==> config.mk <==
export PLATFORM = ihp-sg13g2
export DESIGN_NAME = prog_counter
export DESIGN_NICKNAME = d
export VERILOG_FILES = /design/src/rtl/prog_counter.sv
export SDC_FILE = /design/constraint.sdc
export NUM_CORES = 1
export LEC_CHECK = 0
export ABC_AREA = 1
export BUFFER_PORTS_ARGS = -buffer_cell sg13g2_buf_2
export CORE_AREA = 18 18 114 211
export DETAILED_ROUTE_END_ITERATION = 10
export DIE_AREA = 0 0 132 229
export PLACE_DENSITY = 0.78
export SLEW_MARGIN = 15
export SYNTH_ARGS = -nofsm -noshare
export SYNTH_HDL_FRONTEND = slang
export SYNTH_SLANG_ARGS = --single-unit
export TNS_END_PERCENT = 50
==> constraint.sdc <==
create_clock -name clk -period 2.5 [get_ports clk]
set_input_delay 0.5 -clock clk [delete_from_list [all_inputs] [get_ports clk]]
set_output_delay 0.5 -clock clk [all_outputs]
set_load 0.03 [all_outputs]
==> src/rtl/prog_counter.sv <==
// prog_counter: programmable up/down counter with wrap, saturate and one-shot modes plus tc/ovf flags.
module prog_counter #(
    parameter int               WIDTH   = 32,
    parameter logic [WIDTH-1:0] RST_VAL = '0
) (
    input  logic             clk,
    input  logic             rst_n,
    input  logic             en,
    input  logic             clr,
    input  logic             load,
    input  logic [WIDTH-1:0] load_val,
    input  logic             dir,
    input  logic [1:0]       mode,
    input  logic [WIDTH-1:0] limit,
    input  logic             start,
    input  logic             ovf_clr,
    output logic [WIDTH-1:0] out,
    output logic             tc,
    output logic             busy,
    output logic             ovf
);
    localparam logic [1:0] IDLE = 2'd0;
    localparam logic [1:0] RUN  = 2'd1;
    localparam logic [1:0] DONE = 2'd2;
    logic [1:0]       state, state_n;
    logic             ldir, ldir_n;
    logic [WIDTH-1:0] out_n, term, step_val;
    logic             tc_n, ovf_set, run, os, edir, at_t, launch;
    // While running, the direction captured at launch governs; one-shot semantics persist until DONE.
    assign run      = state == RUN;
    assign os       = run || mode == 2'd2;
    assign edir     = run ? ldir : dir;
    assign term     = edir ? limit : '0;
    assign at_t     = out == term;
    assign step_val = edir ? out + 1'b1 : out - 1'b1;
    assign launch   = start && mode == 2'd2 && !run;
    assign busy     = run;
    always_comb begin
        out_n   = out;
        tc_n    = 1'b0;
        state_n = os ? state : IDLE;
        ldir_n  = ldir;
        ovf_set = 1'b0;
        if (clr) begin
            out_n   = RST_VAL;
            state_n = IDLE;
        end else if (load) begin
            out_n = load_val;
        end else if (launch) begin
            state_n = RUN;
            ldir_n  = dir;
            out_n   = dir ? '0 : limit;
        end else if (en && os) begin
            if (run) begin
                out_n   = at_t ? out : step_val;
                tc_n    = !at_t && step_val == term;
                state_n = (at_t || step_val == term) ? DONE : RUN;
            end
        end else if (en) begin
            out_n   = !at_t ? step_val : (mode == 2'd1 ? out : (edir ? '0 : limit));
            tc_n    = !at_t && step_val == term;
            ovf_set = at_t;
        end
    end
    always_ff @(posedge clk or negedge rst_n) begin
        if (!rst_n) begin
            out   <= RST_VAL;
            tc    <= 1'b0;
            ovf   <= 1'b0;
            state <= IDLE;
            ldir  <= 1'b1;
        end else begin
            out   <= out_n;
            tc    <= tc_n;
            ovf   <= ovf_set || (ovf && !ovf_clr);
            state <= state_n;
            ldir  <= ldir_n;
        end
    end
endmodule

# After elaboration in Yosys (flattened, before gate mapping)
# Cells that the tools add are included.
dict set report word_totals {
  out_inout_bits 35
  wordCells 63
  regBits 37
}
dict set report classes {
  n_addsub 2
  mux 32
  n_reduce_logical 14
  bitwise_logic 2
  eq_ne 8
}
# cell count
set ops {}
lappend ops {{2-to-1 mux 32 bit} 13}
lappend ops {{== test 32 bit} 2}
lappend ops {{adder 32 x 1 -> 32 bit (second input constant)} 1}
lappend ops {{subtractor 32 x 1 -> 32 bit (second input constant)} 1}
lappend ops {{inequality test 5 bit (second input constant)} 3}
lappend ops {{2-to-1 mux 2 bit} 7}
lappend ops {{2-to-1 mux 1 bit} 12}
lappend ops {{logical AND 1 bit} 5}
lappend ops {{nonzero test 5 bit} 1}
lappend ops {{== test 2 x 1 -> 1 bit (second input constant)} 2}
lappend ops {{AND reduction 4 bit} 1}
lappend ops {{logical NOT 1 bit} 3}
lappend ops {{logical OR 1 bit} 3}
lappend ops {{AND reduction 3 bit} 1}
lappend ops {{== test 2 bit (second input constant)} 1}
lappend ops {{inverter 1 bit} 2}

# Depth between registers and ports, before layout
# Gate-level depths: netlist of the first run.
dict set report depth {
  depth_word 11
  depth_mapped 35
}

# Least setup slack after synthesis of the first run
# No wires, ideal clock.
dict set report synth_path {
  kind {input to register}
  start {in dir}
  end {reg state[1]}
  path_buffers 0
  cell_stages 30
  required_ps 2379
  slack_ps -127
  arrival_time_ps 2506
  path_cell_list {inv_1 > nand2_2 > nand2_2 > nand2_1 > nand2_2 > nor2_2 > nand2_2 > nand2_2 > nand3_1 > nand2_2 > nand3_1 > nand2_2 > nand3_1 > nand2_2 > nand3_1 > nand2_2 > xnor2_1 > xor2_1 > nand2_1 > nor3_2 > nand2_2 > nor2_2 > nand2_2 > nor2_2 > nand3_1 > nor2b_2 > nand2_2 > nand2_2 > nand2_2 > a21oi_2}
}
dict set report synth_between {
  elab_chain_len 10
  elab_cells_between_ends 12
  cone_classes {eq/ne (2); mux (9); reduce/logical (1)}
}
# element line_no
set synth_rtl {}
lappend synth_rtl {{start, declared} 12} ;# input logic dir,
lappend synth_rtl {{2-to-1 mux 1 bit (*)} 32} ;# assign edir = run ? ldir : dir;
lappend synth_rtl {{2-to-1 mux 32 bit, on equally long branches} {33, 35}}
lappend synth_rtl {{== test 32 bit, on equally long branches} {34, 57}}
lappend synth_rtl {{logical OR 1 bit (*)} 57} ;# state_n = (at_t || step_val == term) ? DONE : RUN;
lappend synth_rtl {{2-to-1 mux 2 bit (*)} 57}
lappend synth_rtl {{2-to-1 mux 2 bit (*)} 54} ;# if (run) begin
lappend synth_rtl {{2-to-1 mux 2 bit (*)} 53} ;# end else if (en && os) begin
lappend synth_rtl {{2-to-1 mux 2 bit (*)} 49} ;# end else if (launch) begin
lappend synth_rtl {{2-to-1 mux 2 bit (*)} 47} ;# end else if (load) begin
lappend synth_rtl {{2-to-1 mux 2 bit (*)} 44} ;# if (clr) begin
lappend synth_rtl {{net state_n[1]} 25} ;# logic [1:0] state, state_n;
lappend synth_rtl {{end signal, assigned} 76} ;# state <= state_n;
lappend synth_rtl {{end, declared} 25}
# Mark *: on every way through the listed nets, which the timed path passes. The rest lies on a longest branch.
# A chain may end at the register's enable or synchronous reset.

# Worst setup path in the final report of the first run
# Same ends and word-level chain as after synthesis.

==> impl_metrics.toml, run 1 <==
[outcome]
outcome = "complete, but fails checks"
violations = "setup timing"

[floorplanning]
die-area_um2 = 30230
die_width_um = 132
core_area_um2 = 18050
io_pins = 109
die_y_um = 229
start_util_pct = 53.12
nWellTaps = 0
rows = 50

[logic_synthesis]
yosysTopAreaCellShare_pct = 18.90
synth_cell_types = 33
syn_inst = 924
ys_ff_latch = 37
synth.largest_area_cell = "dfrbpq_1"
syn_area_um2 = 9589
synthTopCellsByArea = "dfrbpq_1 19%, xnor2_1 11%, nand2_1 10%, a21oi_1 10%, o21ai_1 9.4%"
yosysSeqAreaShare_pct = 18.90
ys.warnings.count = 1
syn_nets = 998
synth.avg_cell_area_um2 = 10.38

[layout]
num-fill-cells = 939
final_area_um2 = 13010
final_nets = 1344
multi_input_area_um2 = 6777
seq_area_um2 = 1816
syn2layout_area_growth_pct = 35.71
drive_gt1_share_pct = 20.22
diodes = 0

[sta]
period_share_pct = 116.9
hold_viol = 0
report.final.slew_viol_count = 0
whs_ns = 0.3111
fmax_mhz = 342.3
tightest_slew_ns = 0.2779
finClkSkew_ns = 0.004409
slew-limit-headroom_pct = 88.92
drv_fanout = 0
setup_viol = 35
layout_setup_ws_ns = -0.4214
grt_setup_unrepaired = "true"
period_minus_slack_ns = 2.921

[global_routing]
grt_pass1_vias = 6744
antenna_found_initial = 0
grt_max_degree = 9
grtUsageTotal_pct = 13.36
grt_pass1_wl_mm = 44.81
overflow = 0

[setup_path]
end_kind = "flip-flop"
crit_path_start_kind = "primary input"
worstPathArrival_ns = 2.98
path_max_fanout = 4
max_stage_delay_ns = 0.15
setup.worst_path.class = "in2reg"
worst_ep_required_time_ns = 2.56
path_common_cell = "nand2_2"
slowest_stage = "nand3_1"

[power_and_ir_drop]
irDropWorstVdd_mv = 3.117
power_density_nw_per_um2 = 225.9
total_power_w = 0.002940
leakage_nw = 393.5

[routing]
drtPass1Iterations = 5
viasPerCell = 5.998
wl_mm = 30.13
drc = 0
wl_per_cell_um = 23.71
via_count = 7623
antenna_left = 0
dr.first_iter.drc_count = 671

[place]
place_area_um2 = 12190
port_buffers = 108
gp_congestion = 0.5597
dp_hpwl_mm = 24.23

[clock_tree]
cts_root_buf = "buf_8"
cts_tree = "built"
clk_pin_slew_worst_paths_ns = 0.03
clk_latency_ns = 0.18
clock-sinks = 37
htree_levels = 3
cts_made_buffers = 9
cts_max_path_buffers = 2

[min_path]
hold_path.class = "reg2reg"

[run]
max_cap_viol_count = 0
state kept, by name, summed over array words and instances, names as in the netlist:
| name | flops |
|---|---|
| ldir | 1 |
| ovf | 1 |
| tc | 1 |
| out | 32 |
| state | 2 |
cells in the final DEF (no fill, tap or decap):
master and instances:
inv_8 1, nor2b_1 9, inv_4 4, o21ai_1 99
buf_16 3, nand2b_1 3, buf_2 120, buf_1 234
and2_1 5, nor3_1 3, or2_1 1, inv_1 148
nand2_2 66, and3_1 2, xnor2_1 71, and4_1 1
dfrbpq_1 35, a221oi_1 6, nand4_1 7, inv_2 1
nand2_1 105, a22oi_1 12, buf_8 19, a21oi_2 5
nand3_1 73, nand2b_2 1, nor2_2 10, nor3_2 6
nand3b_1 10, buf_4 12, nor2b_2 3, a21oi_1 103
nor4_1 3, nor4_2 4, xor2_1 8, nor2_1 76
dfrbpq_2 2
synth_stat cells, drive strengths merged:
| master | count |
|---|---|
| nand2 | 171 |
| inv | 151 |
| a21oi | 108 |
| o21ai | 99 |
| nor2 | 86 |
| nand3 | 73 |
| xnor2 | 71 |
| buf | 44 |
| dfrbpq | 37 |
| a22oi | 12 |
| nor2b | 12 |
| nand3b | 10 |
| nor3 | 9 |
| xor2 | 8 |
| nand4 | 7 |
| nor4 | 7 |
| a221oi | 6 |
| and2 | 5 |
| nand2b | 4 |
| and3 | 2 |
| and4 | 1 |
| or2 | 1 |
stage by stage:
| step | TNS [ns] | worst slack, ns | instances | utilization, % |
|---|---|---|---|---|
| 4_1_cts | -1.792 | -0.2953 | 1259 | 70.78 |
| 5_1_grt | -11.08 | -0.6060 | 1271 | 72.08 |
| 3_5_place_dp | -14.21 | -0.6044 | 1237 | 67.52 |
| 2_1_floorplan | -0.1900 | -0.09430 | 924 | - |
| 3_3_place_gp | -12.67 | -0.5655 | 1237 | 67.52 |
| 6_report | -6.689 | -0.4214 | 1271 | 72.08 |
power by group:
part / total, W / internal (W) / switching, W
clock network: 0.000463 / 0.000268 / 0.000194
registers: 0.000939 / 0.000890 / 0.0000485
logic: 0.00154 / 0.000646 / 0.000892
cell type report:
| type | instances | area share [%] |
|---|---|---|
| multi-input combinational | 692 | 52.08 |
| timing repair buffer | 379 | 25.61 |
| sequential | 37 | 13.96 |
| inverter | 151 | 6.595 |
| clock buffer | 9 | 1.631 |
| clock inverter | 3 | 0.1255 |
final timing paths:
kind | start | to | slack (ns) | cells after the start
worst max-delay path | dir | state[1] | -0.42 | 33
worst min-delay path | ovf | ovf | 0.31 | 2
worst max register to register | state[0] | state[1] | -0.38 | 31
worst min register to register | ovf | ovf | 0.31 | 2
max in group asynchronous | rst_n | ldir | 1.39 | 3
min in group asynchronous | rst_n | out[12] | 0.60 | 1
what timing repair did:
item / in CTS / in global routing
setup endpoints to repair: 35 / 35
setup buffers: 10 / 17
pin swaps: 31 / 38
resized for setup: 51 / 31
hold buffers: 0 / 0
critical path, delay by kind of cell:
kind	cells	cell delay, ns
AND/OR/NAND/NOR	25	1.93
buffers and inverters	6	0.43
AO/OA/AOI/OAI	2	0.13
logic make-up (layout without fill, tap and decap cells):
kind of cell              count (synthesis)  in the layout  synth area share (%)
AOI/OAI and AO/OA                       225            225                 21.91
xor gates and xnor gates                 79             79                 11.96
buffers and inverters                   195            542                 12.89
DFF                                      37             37                 18.90
and+or+nand+nor                         388            388                 34.34
routing by layer:
metal	vias to the layer above	wire length [um]	GRT usage (%)
Metal1	3713	-	-
Metal2	3349	14720	38.26
Metal3	553	10730	16.30
Metal4	8	4639	2.261
Metal5	-	37	0
Note: power is estimated with default switching activity, not from simulation.
==> inputs of run 2 (changes only) <==
--- a/config.mk
+++ b/config.mk
@@ -11,6 +11,7 @@
 export DETAILED_ROUTE_END_ITERATION = 10
 export DIE_AREA = 0 0 132 229
 export PLACE_DENSITY = 0.78
+export REMOVE_ABC_BUFFERS = 1
 export SLEW_MARGIN = 15
 export SYNTH_ARGS = -nofsm -noshare
 export SYNTH_HDL_FRONTEND = slang
==> run 2 against run 1 <==
  * The run still ends with setup timing unresolved
  * Routed wire length is 0.41% higher
  * Clock skew is 0.0016 ns lower
  * Die area stayed put
  * Via count is 0.83% lower
  * Global-route usage is 0.16 points lower
  * Register-to-register slack hardly changed
==> impl_metrics.toml, run 2 (synthesis gave the netlist of run 1 again) <==
[sta]
setup_viol = 35
drv_fanout = 0
whs_ns = 0.2972
report.final.slew_viol_count = 0
period_minus_slack_ns = 2.963
hold_viol = 0
tightest_slew_ns = 0.4013
finClkSkew_ns = 0.002792
period_share_pct = 118.5
layout_setup_ws_ns = -0.4627
tns_ns = -6.125
grt_setup_unrepaired = "true"
fmax_mhz = 337.5
slew-limit-headroom_pct = 83.99

[global_routing]
grt_pass1_vias = 6665
grt_pass1_wl_mm = 44.22
grt_max_degree = 9
grtUsageTotal_pct = 13.21
overflow = 0
antenna_found_initial = 0

[floorplanning]
die_y_um = 229
rows = 50
core_area_um2 = 18050
start_util_pct = 53.12
die-area_um2 = 30230
io_pins = 109
die_width_um = 132
nWellTaps = 0

[place]
place_area_um2 = 12160
port_buffers = 108
gp_congestion = 0.5232
dp_hpwl_mm = 24.23

[clock_tree]
clk_latency_ns = 0.18
cts_made_buffers = 9
cts_max_path_buffers = 2
cts_tree = "built"
cts_root_buf = "buf_8"
htree_levels = 3
clock-sinks = 37
clk_pin_slew_worst_paths_ns = 0.03

[layout]
final_common_cell = "buf_1"
diodes = 0
reg_top3 = "out x32, state x2"
largest_register_ffs = 32
syn2layout_area_growth_pct = 35.95
top_register = "out"
final_util_pct = 72.21
final_area_um2 = 13040
num-fill-cells = 932
final_nets = 1333
layout_common_cells = "215 x buf_1, 145 x inv_1, 121 x buf_2"
drive_gt1_share_pct = 20.95

[routing]
wl_per_cell_um = 24.01
wl_mm = 30.26
drc = 0
viasPerCell = 6.000
drtPass1Iterations = 7
dr.first_iter.drc_count = 718
antenna_left = 0
via_count = 7560

[power_and_ir_drop]
seq_power_share_pct = 32.1
p_sw_share_pct = 38.51
power_density_nw_per_um2 = 224.6
switching_power_w = 0.001128
internal_power_w = 0.001800
p_comb_share_pct = 52.5
clock_power_share_pct = 15.5
irDropWorstVdd_mv = 2.457
leakage_nw = 397.4

[setup_path]
path_common_cell = "nand2_2"
reg2reg_to = "state[1]"
r2r-start = "state[0]"
max_stage_delay_ns = 0.16
startpoint = "dir"
worstPathArrival_ns = 3.02
end_kind = "flip-flop"
worst_ep_required_time_ns = 2.56
crit_path_start_kind = "primary input"
regToRegSetupSlack_ns = -0.39
setup.worst_path.class = "in2reg"
path_max_fanout = 4
slowest_stage = "nand4_1"
cp-endpoint = "state[1]"
reg2regPathDepth = 33

[min_path]
hold_path.class = "reg2reg"

[run]
max_cap_viol_count = 0

[outcome]
violations = "setup timing"
outcome = "complete, but fails checks"
==> run 2: cell types whose count changed in the layout (fill, tap and decap cells not counted), sizes merged <==
cell,delta
buf,-11
==> run 2: per-stage QoR <==
stage / cells / power (W) / setup WS, ns
detailed placement: 1234 / 0.002359 / -0.4778
global route: 1260 / 0.003098 / -0.6260
CTS: 1254 / 0.002839 / -0.2744
finish: 1260 / 0.002928 / -0.4627
floorplan: 880 / 0.001774 / -1.915
global placement: 1234 / 0.002334 / -0.4251
==> run 2: routing by layer <==
layer | wire length [um] | share of wire [%] | track usage (%)
Metal5 | 7 | 0.023 | 0
Metal4 | 4506 | 15 | 1.439
Metal3 | 10750 | 36 | 15.94
Metal2 | 14990 | 50 | 38.83
==> run 2: what timing repair did <==
item	CTS	global route
setup endpoints to repair	35	35
setup buffers	8	7
hold buffers	0	0
endpoints found under the hold margin	0	0
pin swaps	19	34
gates resized for setup	17	78
==> run 2: power groups by stage <==
stage	clock network (W)	registers [W]	logic, W
2_1_floorplan	0	0.000993	0.000781
3_3_place_gp	0	0.000943	0.00139
3_5_place_dp	0	0.000944	0.00141
4_1_cts	0.000456	0.000938	0.00144
5_1_grt	0.000479	0.000945	0.00167
6_report	0.000453	0.000938	0.00154
==> run 2: worst max-delay path: cells and delay by family <==
| kind | cells | cell delay [ns] |
|---|---|---|
| buffers and inverters | 4 | 0.32 |
| AOI/OAI and AO/OA | 1 | 0.07 |
| and+or+nand+nor | 29 | 2.15 |
==> run 2: area by class of cell <==
cell class | count | area, um2 | area share, %
multi-input cells | 692 | 6762 | 51.87
clock buffers | 9 | 212.3 | 1.628
clock inverters | 3 | 16.33 | 0.1253
repair buffers | 368 | 3373 | 25.87
flip-flops and latches | 37 | 1813 | 13.90
inverters | 151 | 860.0 | 6.597
==> run 2: worst min path at each step <==
stage	slack, ns	start	end	cells after the start
2_1_floorplan	0.27	ldir	ldir	2
3_3_place_gp	0.28	ovf	ovf	2
3_5_place_dp	0.28	ovf	ovf	2
4_1_cts	0.29	ovf	ovf	2
5_1_grt	0.32	ovf	ovf	2
6_report	0.30	ovf	ovf	2
